--- config.mk ---
export PLATFORM = asap7
export DESIGN_NAME = spdif_frame_ctrl_flat
export DESIGN_NICKNAME = d
export VERILOG_FILES = /design/src/rtl/spdif_pkg.sv /design/src/rtl/spdif_frame_ctrl_if.sv /design/src/rtl/spdif_cs_capture.sv /design/src/rtl/spdif_frame_ctrl.sv /design/src/flat_wrapper.sv
export SDC_FILE = /design/constraint.sdc
export NUM_CORES = 1
export LEC_CHECK = 0
export ABC_AREA = 1
export BUFFER_PORTS_ARGS = -buffer_cell BUFx2_ASAP7_75t_R
export CAP_MARGIN = 20
export CORE_MARGIN = 1
export CORE_UTILIZATION = 50
export CORNER = BC
export DETAILED_ROUTE_END_ITERATION = 8
export PLACE_DENSITY_LB_ADDON = 0.12
export SKIP_LAST_GASP = 1
export SLEW_MARGIN = 20
export SYNTH_ARGS = -nofsm -noshare
export SYNTH_HDL_FRONTEND = slang
export SYNTH_SLANG_ARGS = --single-unit
export TNS_END_PERCENT = 10
--- constraint.sdc ---
# times in ps, capacitances in fF
create_clock -name clk -period 163 [get_ports clk]
set_input_delay 32.6 -clock clk [delete_from_list [all_inputs] [get_ports clk]]
set_output_delay 32.6 -clock clk [all_outputs]
set_load 5 [all_outputs]
--- src/rtl/spdif_pkg.sv ---
// Shared constants and types for the S/PDIF frame sequencer: preamble codes,
// bfr field positions, block geometry and FSM state encoding.
package spdif_pkg;

  localparam logic [2:0] PRE_B = 3'b001;
  localparam logic [2:0] PRE_M = 3'b010;
  localparam logic [2:0] PRE_W = 3'b100;

  localparam int unsigned SAMPLE_W         = 24;
  localparam int unsigned SAMPLE_MSB       = SAMPLE_W - 1;
  localparam int unsigned CS_BIT           = 24;
  localparam int unsigned BFR_W            = 25;
  localparam int unsigned FRAMES_PER_BLOCK = 192;
  localparam int unsigned FCNT_W           = 8;

  typedef enum logic [1:0] {
    HUNT  = 2'd0,
    EXP_R = 2'd1,
    EXP_L = 2'd2
  } state_t;

endpackage

--- src/rtl/spdif_frame_ctrl_if.sv ---
// Subframe strobe input and stereo-pair valid/ready stream of the frame sequencer.
// master = receiver core / sink side, slave = spdif_frame_ctrl.
interface spdif_frame_ctrl_if;
  import spdif_pkg::*;

  logic [2:0]          flag;
  logic                enable;
  logic [BFR_W-1:0]    bfr;
  logic [SAMPLE_W-1:0] out_l;
  logic [SAMPLE_W-1:0] out_r;
  logic                out_valid;
  logic                out_ready;
  logic                block_start;

  modport master (
    output flag, enable, bfr, out_ready,
    input  out_l, out_r, out_valid, block_start
  );

  modport slave (
    input  flag, enable, bfr, out_ready,
    output out_l, out_r, out_valid, block_start
  );

endinterface

--- src/rtl/spdif_cs_capture.sv ---
// Channel-status capture: shifts left-subframe C bits into a staging register
// (frame 0 ends at bit 0) and publishes it with a one-cycle cs_valid pulse.
module spdif_cs_capture #(
  parameter int unsigned CS_BITS = 32
) (
  input  logic               clk,
  input  logic               rst,
  input  logic               cap_en,
  input  logic               c_bit,
  input  logic               load,
  output logic [CS_BITS-1:0] cs_word,
  output logic               cs_valid
);

  logic [CS_BITS-1:0] staging;

  always_ff @(posedge clk) begin
    if (rst) begin
      staging  <= '0;
      cs_word  <= '0;
      cs_valid <= 1'b0;
    end else begin
      cs_valid <= load;
      if (cap_en) staging <= {c_bit, staging[CS_BITS-1:1]};
      if (load)   cs_word <= staging;
    end
  end

endmodule

--- src/rtl/spdif_frame_ctrl.sv ---
// S/PDIF frame sequencer: B/M/W order check, 192-frame block tracking, L/R pairing
// onto a valid/ready stream, lock/timeout. Channel-status capture under SPDIF_CS_CAPTURE_EN.
module spdif_frame_ctrl
  import spdif_pkg::*;
#(
  parameter int unsigned TIMEOUT_CYC = 4096,
  parameter int unsigned CS_BITS     = 32
) (
  input  logic               clk,
  input  logic               rst,
  spdif_frame_ctrl_if.slave  bus,
  output logic               locked,
  output logic               seq_err,
  output logic               overrun,
  output logic [CS_BITS-1:0] cs_word,
  output logic               cs_valid
);

  localparam int unsigned       TMO_W      = $clog2(TIMEOUT_CYC + 1);
  localparam logic [FCNT_W-1:0] LAST_FRAME = FCNT_W'(FRAMES_PER_BLOCK - 1);
  localparam logic [FCNT_W-1:0] WRAP_FRAME = FCNT_W'(FRAMES_PER_BLOCK);

  state_t              state, state_d;
  logic [FCNT_W-1:0]   frame_cnt;
  logic [TMO_W-1:0]    tmo_cnt;
  logic [SAMPLE_W-1:0] lat_l;

  logic is_b_c, is_m_c, is_w_c;
  logic latch_l_c, zero_cnt_c, push_c, err_c;
  logic timeout_c, last_pair_c, load_c, hshk_c;

  assign is_b_c = bus.enable && (bus.flag == PRE_B);
  assign is_m_c = bus.enable && (bus.flag == PRE_M);
  assign is_w_c = bus.enable && (bus.flag == PRE_W);

  // Fires once, on the idle cycle that takes the counter to TIMEOUT_CYC.
  assign timeout_c = !bus.enable && (tmo_cnt == TMO_W'(TIMEOUT_CYC - 1));

  always_ff @(posedge clk) begin
    if (rst) state <= HUNT;
    else     state <= state_d;
  end

  always_comb begin
    state_d = state;
    if (timeout_c) begin
      state_d = HUNT;
    end else begin
      case (state)
        HUNT:    if (latch_l_c) state_d = EXP_R;
        EXP_R:   if (push_c) state_d = EXP_L;
                 else if (err_c) state_d = HUNT;
        EXP_L:   if (latch_l_c) state_d = EXP_R;
                 else if (err_c) state_d = HUNT;
        default: state_d = HUNT;
      endcase
    end
  end

  // Strobe decode per state; HUNT silently ignores everything but B.
  always_comb begin
    latch_l_c  = 1'b0;
    zero_cnt_c = 1'b0;
    push_c     = 1'b0;
    err_c      = 1'b0;
    case (state)
      HUNT: begin
        if (is_b_c) begin
          latch_l_c  = 1'b1;
          zero_cnt_c = 1'b1;
        end
      end
      EXP_R: begin
        if (is_w_c)          push_c = 1'b1;
        else if (bus.enable) err_c  = 1'b1;
      end
      EXP_L: begin
        if (is_m_c && (frame_cnt != '0) && (frame_cnt <= LAST_FRAME)) begin
          latch_l_c = 1'b1;
        end else if (is_b_c && (frame_cnt == WRAP_FRAME)) begin
          latch_l_c  = 1'b1;
          zero_cnt_c = 1'b1;
        end else if (bus.enable) begin
          err_c = 1'b1;
        end
      end
      default: ;
    endcase
  end

  assign last_pair_c = push_c && (frame_cnt == LAST_FRAME);
  assign hshk_c      = bus.out_valid && bus.out_ready;
  assign load_c      = push_c && (!bus.out_valid || bus.out_ready);

  always_ff @(posedge clk) begin
    if (rst) begin
      frame_cnt       <= '0;
      tmo_cnt         <= '0;
      lat_l           <= '0;
      bus.out_l       <= '0;
      bus.out_r       <= '0;
      bus.out_valid   <= 1'b0;
      bus.block_start <= 1'b0;
      locked          <= 1'b0;
      seq_err         <= 1'b0;
      overrun         <= 1'b0;
    end else begin
      if (bus.enable)                              tmo_cnt <= '0;
      else if (tmo_cnt != TMO_W'(TIMEOUT_CYC))     tmo_cnt <= tmo_cnt + 1'b1;

      if (latch_l_c) lat_l <= bus.bfr[SAMPLE_MSB:0];

      if (zero_cnt_c)  frame_cnt <= '0;
      else if (push_c) frame_cnt <= frame_cnt + 1'b1;

      // Output pair register: a push into a stalled slot is dropped.
      if (load_c) begin
        bus.out_l       <= lat_l;
        bus.out_r       <= bus.bfr[SAMPLE_MSB:0];
        bus.out_valid   <= 1'b1;
        bus.block_start <= (frame_cnt == '0);
      end else if (hshk_c) begin
        bus.out_valid   <= 1'b0;
        bus.block_start <= 1'b0;
      end

      overrun <= push_c && bus.out_valid && !bus.out_ready;
      seq_err <= err_c;

      if (err_c || timeout_c) locked <= 1'b0;
      else if (last_pair_c)   locked <= 1'b1;
    end
  end

`ifdef SPDIF_CS_CAPTURE_EN
  logic [FCNT_W-1:0] l_frame_c;
  logic              cs_cap_c;

  assign l_frame_c = zero_cnt_c ? '0 : frame_cnt;
  assign cs_cap_c  = latch_l_c && (32'(l_frame_c) < CS_BITS);

  spdif_cs_capture #(
    .CS_BITS (CS_BITS)
  ) u_cs_capture (
    .clk      (clk),
    .rst      (rst),
    .cap_en   (cs_cap_c),
    .c_bit    (bus.bfr[CS_BIT]),
    .load     (last_pair_c),
    .cs_word  (cs_word),
    .cs_valid (cs_valid)
  );
`else
  logic cs_unused;

  assign cs_unused = bus.bfr[CS_BIT];
  assign cs_word   = '0;
  assign cs_valid  = 1'b0;
`endif

endmodule

--- src/flat_wrapper.sv ---
// flat-port wrapper written by rule: the top's interface ports become plain ports
module spdif_frame_ctrl_flat import spdif_pkg::*;
#(
  parameter int unsigned TIMEOUT_CYC = 4096,
  parameter int unsigned CS_BITS     = 32
)
  (clk, rst, locked, seq_err, overrun, cs_word, cs_valid, bus_flag, bus_enable, bus_bfr, bus_out_ready, bus_out_l, bus_out_r, bus_out_valid, bus_block_start);
  spdif_frame_ctrl_if bus_i ();
  input  logic clk;
  input  logic rst;
  output logic locked;
  output logic seq_err;
  output logic overrun;
  output logic [CS_BITS-1:0] cs_word;
  output logic cs_valid;
  input wire logic [$bits(bus_i.flag)-1:0] bus_flag;
  input wire logic [$bits(bus_i.enable)-1:0] bus_enable;
  input wire logic [$bits(bus_i.bfr)-1:0] bus_bfr;
  input wire logic [$bits(bus_i.out_ready)-1:0] bus_out_ready;
  output wire logic [$bits(bus_i.out_l)-1:0] bus_out_l;
  output wire logic [$bits(bus_i.out_r)-1:0] bus_out_r;
  output wire logic [$bits(bus_i.out_valid)-1:0] bus_out_valid;
  output wire logic [$bits(bus_i.block_start)-1:0] bus_block_start;
  assign bus_i.flag = bus_flag;
  assign bus_i.enable = bus_enable;
  assign bus_i.bfr = bus_bfr;
  assign bus_i.out_ready = bus_out_ready;
  assign bus_out_l = bus_i.out_l;
  assign bus_out_r = bus_i.out_r;
  assign bus_out_valid = bus_i.out_valid;
  assign bus_block_start = bus_i.block_start;
  spdif_frame_ctrl #(.TIMEOUT_CYC(TIMEOUT_CYC), .CS_BITS(CS_BITS)) u_core (.clk(clk), .rst(rst), .bus(bus_i), .locked(locked), .seq_err(seq_err), .overrun(overrun), .cs_word(cs_word), .cs_valid(cs_valid));
endmodule
# After elaboration in Yosys (flattened, before gate mapping)
# Cells that the tools add are included.
# totals
register_bits	100
n_memories	0
ram_bits	0
latch_bits	0
input_bits	32
output_inout_bits	86
rom_bits	0
# classes
n_bitwise	0
n_shift	0
magnitude_cmp	1
muxes	21
n_reduce_logical	25
multipliers	0
div	0
eq_ne	10
addsub	2
# ops
cell	n
$eq A8 B8 Y1 const B	2
$add A13 B1 Y13 const B	1
$eq A13 B12 Y1 const B	1
$mux W1	13
$ne A13 B13 Y1 const B	1
$logic_and A1 B1 Y1	12
$add A8 B1 Y8 const B	1
$le A8 B8 Y1 const B	1
$logic_not A8 Y1	1
$mux W2	4
$reduce_bool A8 Y1	1
$reduce_or A2 Y1	4
$pmux W1 S2	3
$pmux W2 S3	1
$eq A3 B1 Y1 const B	1
$eq A3 B2 Y1 const B	1
$eq A3 B3 Y1 const B	1
$logic_not A1 Y1	3
$eq A2 B1 Y1 const B	1
$eq A2 B2 Y1 const B	1
$logic_not A2 Y1	1
$logic_or A1 B1 Y1	2
$ne A2 B1 Y1 const B	1
$reduce_bool A2 Y1	1

# Depth between registers and ports, before layout
# Gate-level depths: netlist of run 1.
# logic_depth
ltp_word	9
mapped_depth	11
depth_no_buf	8

# Worst setup path before layout of run 1
# OpenSTA, ideal clock, no wires.
# synth_timing
path_type	flip-flop to flip-flop
start	register u_core.state[0]
end	register u_core.bus.out_r[11] (netlist name)
setup_slack_ps	-21.3
required_time_ps	147.9
arrival_time_ps	169.2
stages_incl_launch_ff	10
setup_ps	15.1
path_buffers	1
path_cell_list	DFFHQNx1 INVx2 NAND2x1 INVx2 NAND2x2 NOR2x2 INVx2 BUFx6f OA21x2 OA21x2
# synth_between
elab_chain_len	3
# synth_lines
item	line	text
start: declaration	spdif_frame_ctrl.sv:23	state_t state, state_d;
start signal: assignment	spdif_frame_ctrl.sv:41	else state <= state_d;
$eq A2 B1 Y1	spdif_frame_ctrl.sv:66	case (state)
$mux W1	spdif_frame_ctrl.sv:66	
$logic_and A1 B1 Y1	spdif_frame_ctrl.sv:93	assign load_c = push_c && (!bus.out_valid || bus.out_ready);
# Every way passes these cells.
# A chain may end at the register's enable or synchronous reset.

# Worst setup path in the final report of run 1
# layout_timing
start	register u_core.frame_cnt[7]
end	register u_core.lat_l[16]
# layout_between
elab_chain_len	5
elab_cells_between_ends	9
cone_classes	order compare: 1; eq/ne: 1; mux: 3; reduce/logical: 4
# layout_lines
item	line	text
start: declaration	spdif_frame_ctrl.sv:24	logic [FCNT_W-1:0] frame_cnt;
start signal: assignment	spdif_frame_ctrl.sv:114	else if (push_c) frame_cnt <= frame_cnt + 1'b1;
branches (longest 3 deep; another with $le A8 B8 Y1)	--	
$mux W1 (*)	spdif_frame_ctrl.sv:78	if (is_m_c && (frame_cnt != '0) && (frame_cnt <= LAST_FRAME)) begin
$pmux W1 S2 (*)	spdif_frame_ctrl.sv:66	
end signal: assignment	spdif_frame_ctrl.sv:111	if (latch_l_c) lat_l <= bus.bfr[SAMPLE_MSB:0];
end: declaration	spdif_frame_ctrl.sv:26	logic [SAMPLE_W-1:0] lat_l;
# Mark *: on every way between the ends.

==> run metrics, run 1 <==
Post-synth top flop DFFHQNx1; fmax 5570 MHz; Cells after Synth 560; vias in the first global route 4856; Worst EP required 199 ps; total power 0.00168 W; number of synthesized register bits 100; area grow syn2layout 19.7%; Worst Setup SP u_core.frame_cnt[7]; most common cell after layout, fill and taps aside BUFx2; Max-cap violations 0; hold_ws 4.68 ps; CTS tree done; Hold Crit Start bus_bfr[19]; Pre-antenna DRT Iters 3; endpoints failing setup 88; minimum clock period after layout roughly 180 ps; die area 196 um^2; Clock transition at path regs 23 ps; measured slew at the worst slew-check pin 69.0 ps; top post-synthesis cells by area DFFHQNx1, OA21x2, INVx1, NAND3x1, AOI21x1; library cells used by synthesis 26; Antenna Cells 0; failing checks negative setup slack; CTS root buffer BUFx4; Final ANT Viol Nets 0; H-Tree Depth 3; Final HPWL DP 953 um; Initial Utilization 0.507; drt drc 0; total track usage 0.0821; FP Rows 44; worst-path fanout max 10; Final Max Slew Viols 0; Core Footprint 142 um^2; Clock Latency Late Sink 51 ps; total I/O pin count 118; LEAKAGE 61.0 nW; Vias 4913; fin nets 742; final setup margin -16.4 ps; grt ovf 0; critical path arrival 216 ps; Worst Hold Class input pin to flip-flop; largest net degree at the start of global routing 45; average instance area after synthesis 0.128 um^2; fraction of layout cells with a size suffix above 1 0.443; most frequent cells in the layout BUFx2, OA21x2, INVx1; Peak VDD IR around 5.1 mV; first-pass GRT wire length 2.09 mm; CTS Buf Count 9; cell area after placement 82.2 um^2; Layout Cells excl Fill 803; DRT iter0 DRCs 65; TritonCTS Sinks 100; port bufs 83; Synth async-reset ratio 0; routed length per instance between 1.5 and 2 um; die span in y 14.0 um; RR Startpoint u_core.frame_cnt[7]; crit share post-route 1.10; Fin Clk Skew 4.90 ps; worst path cell trace NOR2x1, NOR3x1, NAND2x2, INVx2, OAI21x1, BUFx6f, NAND3x1, AOI21x1; critical path's top delay family simple AND/OR/NAND/NOR gates; Yosys top cell by area DFFHQNx1; RSZ-0062 raised after global routing yes; Die Wd 14.0 um; Bufs and invs on worst path 2; Crit-path slowest cell DFFHQNx2; share of the synthesized area in the top cell type 0.405; WL final 1.28 mm; gpl congestion 0.543; setup TNS -956 ps; Max clock buf depth 2; startpoint types flip-flop; yosys warns 1; placed insts between 700 and 800; CP Capture Type flip-flop; status finished, violations left; Cell Pwr Density between 15000 and 20000 nW/um^2; Fin. Hold Viols 0; critical path's largest stage delay 49 ps; Netlist Area Pre-Place 71.9 um^2; via-per-instance ratio 6.12; Finished Cell Area 86.1 um^2; kind of critical path flip-flop to flip-flop; Slew headroom 0.784; sequential area share after synthesis 0.405
cells by family (layout without fill, tap and decap cells):
| kind of cell | count (synthesis) | in the layout | share of synthesized area |
|---|---|---|---|
| AOI/OAI and AO/OA | 178 | 178 | 0.266 |
| buffers and inverters | 171 | 294 | 0.150 |
| and+or+nand+nor | 109 | 109 | 0.176 |
| DFF | 100 | 100 | 0.405 |
| other | 1 | 33 | 0.000608 |
| xor gates and xnor gates | 1 | 1 | 0.00223 |
state kept, by name, summed over array words and instances, names as in the netlist:
register,flops
u_core.state,2
u_core.lat_l,24
u_core.bus.out_r,24
u_core.overrun,1
u_core.locked,1
u_core.frame_cnt,8
u_core.tmo_cnt,13
u_core.bus.out_l,24
u_core.bus.block_start,1
u_core.seq_err,1
u_core.bus.out_valid,1
through the flow:
stage | setup WS, ps | util
final | -16.4 | 0.608
after global routing | -22.5 | 0.608
after CTS | -17.8 | 0.605
after detailed placement | -22.8 | 0.580
after global placement | -20.9 | 0.580
after floorplan | -19.0 | -
Yosys cell counts (4+ instances only):
| cell type | number |
|---|---|
| OA21x2 | 103 |
| INVx1 | 101 |
| DFFHQNx1 | 100 |
| BUFx2 | 45 |
| AOI21x1 | 34 |
| OAI21x1 | 31 |
| NAND3x1 | 27 |
| NOR2x1 | 19 |
| NAND2x1 | 18 |
| AND3x1 | 16 |
| BUFx6f | 12 |
| AO21x1 | 8 |
| AND2x2 | 7 |
| NOR3x1 | 7 |
| INVx2 | 6 |
| NAND2x2 | 6 |
| BUFx3 | 4 |
| NOR2x2 | 4 |
per-layer routing:
metal | vias to the layer above | GRT usage | routed length [um]
M1 | 2016 | - | -
M2 | 2597 | 0.171 | 484
M3 | 210 | 0.166 | 621
M4 | 90 | 0.0226 | 92
M5 | 0 | 0.0418 | 82
M6 | 0 | 0 | 0
M7 | - | 0 | 0
worst paths after layout:
check	slack, ps	cells after the start	endpoint
setup / recovery	-16	8	u_core.lat_l[16]
hold / removal	5	4	u_core.lat_l[19]
setup reg to reg	-16	8	u_core.lat_l[16]
hold reg to reg	46	1	u_core.tmo_cnt[12]
report_power, final:
part	switching, W	total, W	internal (W)	leakage, nW
sequential	0.00000281	0.000932	0.000929	16.5
combinational	0.000110	0.000179	0.0000690	43.0
clock	0.000326	0.000567	0.000241	1.46
worst min-delay path, delay by kind of cell:
kind / cells / cell delay (ps)
buf+inv: 2 / 24
compound gates: 2 / 12
final cells by class:
class                      count  area, um^2
fill                         796        55.6
multi-input combinational    288        32.0
sequential                   100        29.2
timing repair buffer         170        14.3
inverter                     108        4.87
tap                           88        2.57
clock buffer                  12        1.46
tie                           33        1.44
clock inverter                 4       0.365
timing repair:
action                                  in CTS  in global routing
hold buffers                                24                  1
pin swaps                                    0                  1
setup buffers                                0                  1
endpoints found under the setup margin      85                 90
resized for setup                            0                  3
cloned                                       0                  1
hold endpoints to repair                    24                  1
Power figures use the tool's default switching activity.
==> run 2, diff against run 1 <==
--- a/config.mk
+++ b/config.mk
@@ -13,5 +13,5 @@
 export CORNER = BC
 export DETAILED_ROUTE_END_ITERATION = 8
-export PLACE_DENSITY_LB_ADDON = 0.12
+export PLACE_DENSITY = 0.85
 export SKIP_LAST_GASP = 1
 export SLEW_MARGIN = 20
==> constraint.sdc (replaced) <==
# times in ps, capacitances in fF
create_clock -name clk -period 163 [get_ports clk]
set_input_delay 24.45 -clock clk [delete_from_list [all_inputs] [get_ports clk]]
set_output_delay 24.45 -clock clk [all_outputs]
set_load 5 [all_outputs]
==> run 2 against run 1 <==
Effect of this change:
- the flow still finishes with violations (negative setup slack)
- sequential share of layout area shrank 0.87 points
- total power is 1.3% higher
- non-clock buffer count is 23 higher
- critical endpoint is now u_core.lat_l[8]
- final cell count increased by 2.9%
==> run metrics, run 2 (synthesis gave the netlist of run 1 again) <==
critical path's top delay family simple AND/OR/NAND/NOR gates (unchanged); combinational fraction of design power 0.114 (was 0.107); worst-path fanout max 8 (was 10); most frequent cells in the layout BUFx2, OA21x2, INVx1 (unchanged); RSZ-0062 raised after global routing yes (unchanged); drt drc 0 (unchanged); Final ANT Viol Nets 0 (unchanged); die span in y 14.0 um (unchanged); Hold Crit Start bus_out_ready (was bus_bfr[19]); worst-case reg-to-reg path depth 9 (was 8); crit share post-route 1.10 (about the same); Most common cell on crit path NAND2x2; Peak VDD IR 6.35 mV (was 5.12 mV); CP Capture Type flip-flop (unchanged); fmax 5580 MHz (was 5570 MHz); Int Power 0.00127 W (was 0.00124 W); Slew headroom 0.827 (was 0.784); Reg power frac 0.548 (was 0.555); NetSw 0.000425 W (was 0.000439 W); fin nets 765 (was 742); worst path cell trace NAND2x1, NOR2x1, NAND2x2, NAND2x2, INVx2, OAI21x1, BUFx10, NAND3x1, AOI21x1 (was NOR2x1, NOR3x1, NAND2x2, INVx2, OAI21x1, BUFx6f, NAND3x1, AOI21x1); gpl congestion 0.548 (was 0.543); routed length per instance 1.58 um (was 1.60 um); RR Startpoint u_core.frame_cnt[6] (was u_core.frame_cnt[7]); Crit-path slowest cell DFFHQNx1 (was DFFHQNx2); critical path arrival 217 ps (was 216 ps); grt ovf 0 (unchanged); total track usage 0.0858 (was 0.0821); area grow syn2layout 22.9% (was 19.7%); Die Wd 14.0 um (unchanged); Pre-antenna DRT Iters 3 (unchanged); LEAKAGE 62.9 nW (was 61.0 nW); Cell Pwr Density 19200 nW/um^2 (was 19500 nW/um^2); most common cell after layout, fill and taps aside BUFx2 (unchanged); CTS root buffer BUFx4 (unchanged); largest net degree at the start of global routing 41 (was 45); total I/O pin count 118 (unchanged); vias in the first global route 4991 (was 4856); Worst path depth 9 (was 8); Worst Setup SP u_core.frame_cnt[6] (was u_core.frame_cnt[7]); Vias 4984 (was 4913); final setup margin -16.1 ps (was -16.4 ps); startpoint types flip-flop (unchanged); Initial Utilization 0.507 (unchanged); CTS tree done (unchanged); Max-cap violations 0 (unchanged); Final Max Slew Viols 0 (unchanged); Sw Ratio 0.250 (was 0.262); Final HPWL DP 990 um (was 953 um); Hold Path Stages 4 (unchanged); fraction of layout cells with a size suffix above 1 0.465 (was 0.443); via-per-instance ratio 6.03 (was 6.12); kind of critical path flip-flop to flip-flop (unchanged); TritonCTS Sinks 100 (unchanged); FP Rows 44 (unchanged); minimum clock period after layout 179 ps (about the same); CTS Buf Count 9 (unchanged); Clk pwr share 0.337 (was 0.338); Core Footprint 142 um^2 (unchanged); WL final 1.31 mm (was 1.28 mm); failing checks negative setup slack (unchanged); Max clock buf depth 2 (unchanged); Fin Clk Skew 3.41 ps (was 4.90 ps); Post-Place Worst Slack -15.8 ps (was -22.8 ps); Clock transition at path regs 21 ps (was 23 ps); largest registers u_core.bus.out_l x24, u_core.bus.out_r x24, u_core.lat_l x24 (unchanged); Fin. Hold Viols 0 (unchanged); critical path's largest stage delay 50 ps (was 49 ps); die area 196 um^2 (unchanged); endpoints failing setup 86 (was 88); Bufs and invs on worst path 2 (unchanged); Antenna Cells 0 (unchanged); H-Tree Depth 3 (unchanged); first-pass GRT wire length 2.20 mm (was 2.09 mm); placed insts 758 (was 760); Layout Cells excl Fill 826 (was 803); measured slew at the worst slew-check pin 55.5 ps (was 69.0 ps); Worst Hold Class input pin to flip-flop (unchanged); DRT iter0 DRCs 32 (was 65); Clock Latency Late Sink 49 ps (was 51 ps); port bufs 83 (unchanged); Worst EP required 200 ps (was 199 ps); status finished, violations left (unchanged)
## run 2: what timing repair did
action / 4_1_cts / 5_1_grt
endpoints found under the hold margin: 42 / 0
cloned: 1 / 0
pin swaps: 3 / 4
hold buffers: 49 / 0
gates resized for setup: 5 / 7
setup buffers: 2 / 0
endpoints found under the setup margin: 84 / 89
## run 2: power by group through the flow
stage / clock network [W] / logic, W / registers [W]
after floorplan: 0 / 0.000136 / 0.000970
after global placement: 0 / 0.000166 / 0.000970
after detailed placement: 0 / 0.000167 / 0.000971
after CTS: 0.000577 / 0.000193 / 0.000933
after global routing: 0.000604 / 0.000202 / 0.000933
final: 0.000574 / 0.000194 / 0.000932
## run 2: path summary, 6_finish.rpt
check                                 to  slack [ps]
setup / recovery         u_core.lat_l[8]         -16
hold / removal    u_core.bus.block_start           6
setup reg to reg         u_core.lat_l[8]         -16
hold reg to reg       u_core.tmo_cnt[12]          45
## run 2: cell type report
type,count,area (um^2)
fillers,631,53.4
tie cells,33,1.44
clock inverters,2,0.146
well taps,88,2.57
multi-input cells,288,32.1
flip-flops and latches,100,29.2
repair buffers,193,16.4
clock buffers,14,1.74
inverters,108,4.88
## run 2: tightest hold or removal path, delay by kind of cell
kind / cells / cell delay [ps]
compound gates: 2 / 21
buf+inv: 2 / 23
## run 2: metrics by stage
step	instance area, um^2	power (W)	utilization	TNS (ps)	hold slack (ps)
after floorplan	73.4	0.00111	-	-1224	24.8
after global placement	82.2	0.00114	0.580	-871	39.4
final	88.4	0.00170	0.624	-904	6.40
after global routing	88.4	0.00174	0.624	-1509	3.93
after CTS	88.1	0.00170	0.621	-871	3.90
after detailed placement	82.2	0.00114	0.580	-978	39.5
## run 2: metal layers
metal | part of all wire | wire length (um) | vias to the layer above | GRT usage
M6 | 0 | 0 | 0 | 0
M7 | 0 | 0 | - | 0
M2 | 0.37 | 483 | 2567 | 0.183
M5 | 0.058 | 76 | 0 | 0.0393
M3 | 0.48 | 631 | 266 | 0.171
M4 | 0.087 | 114 | 89 | 0.0258
M1 | - | - | 2062 | -
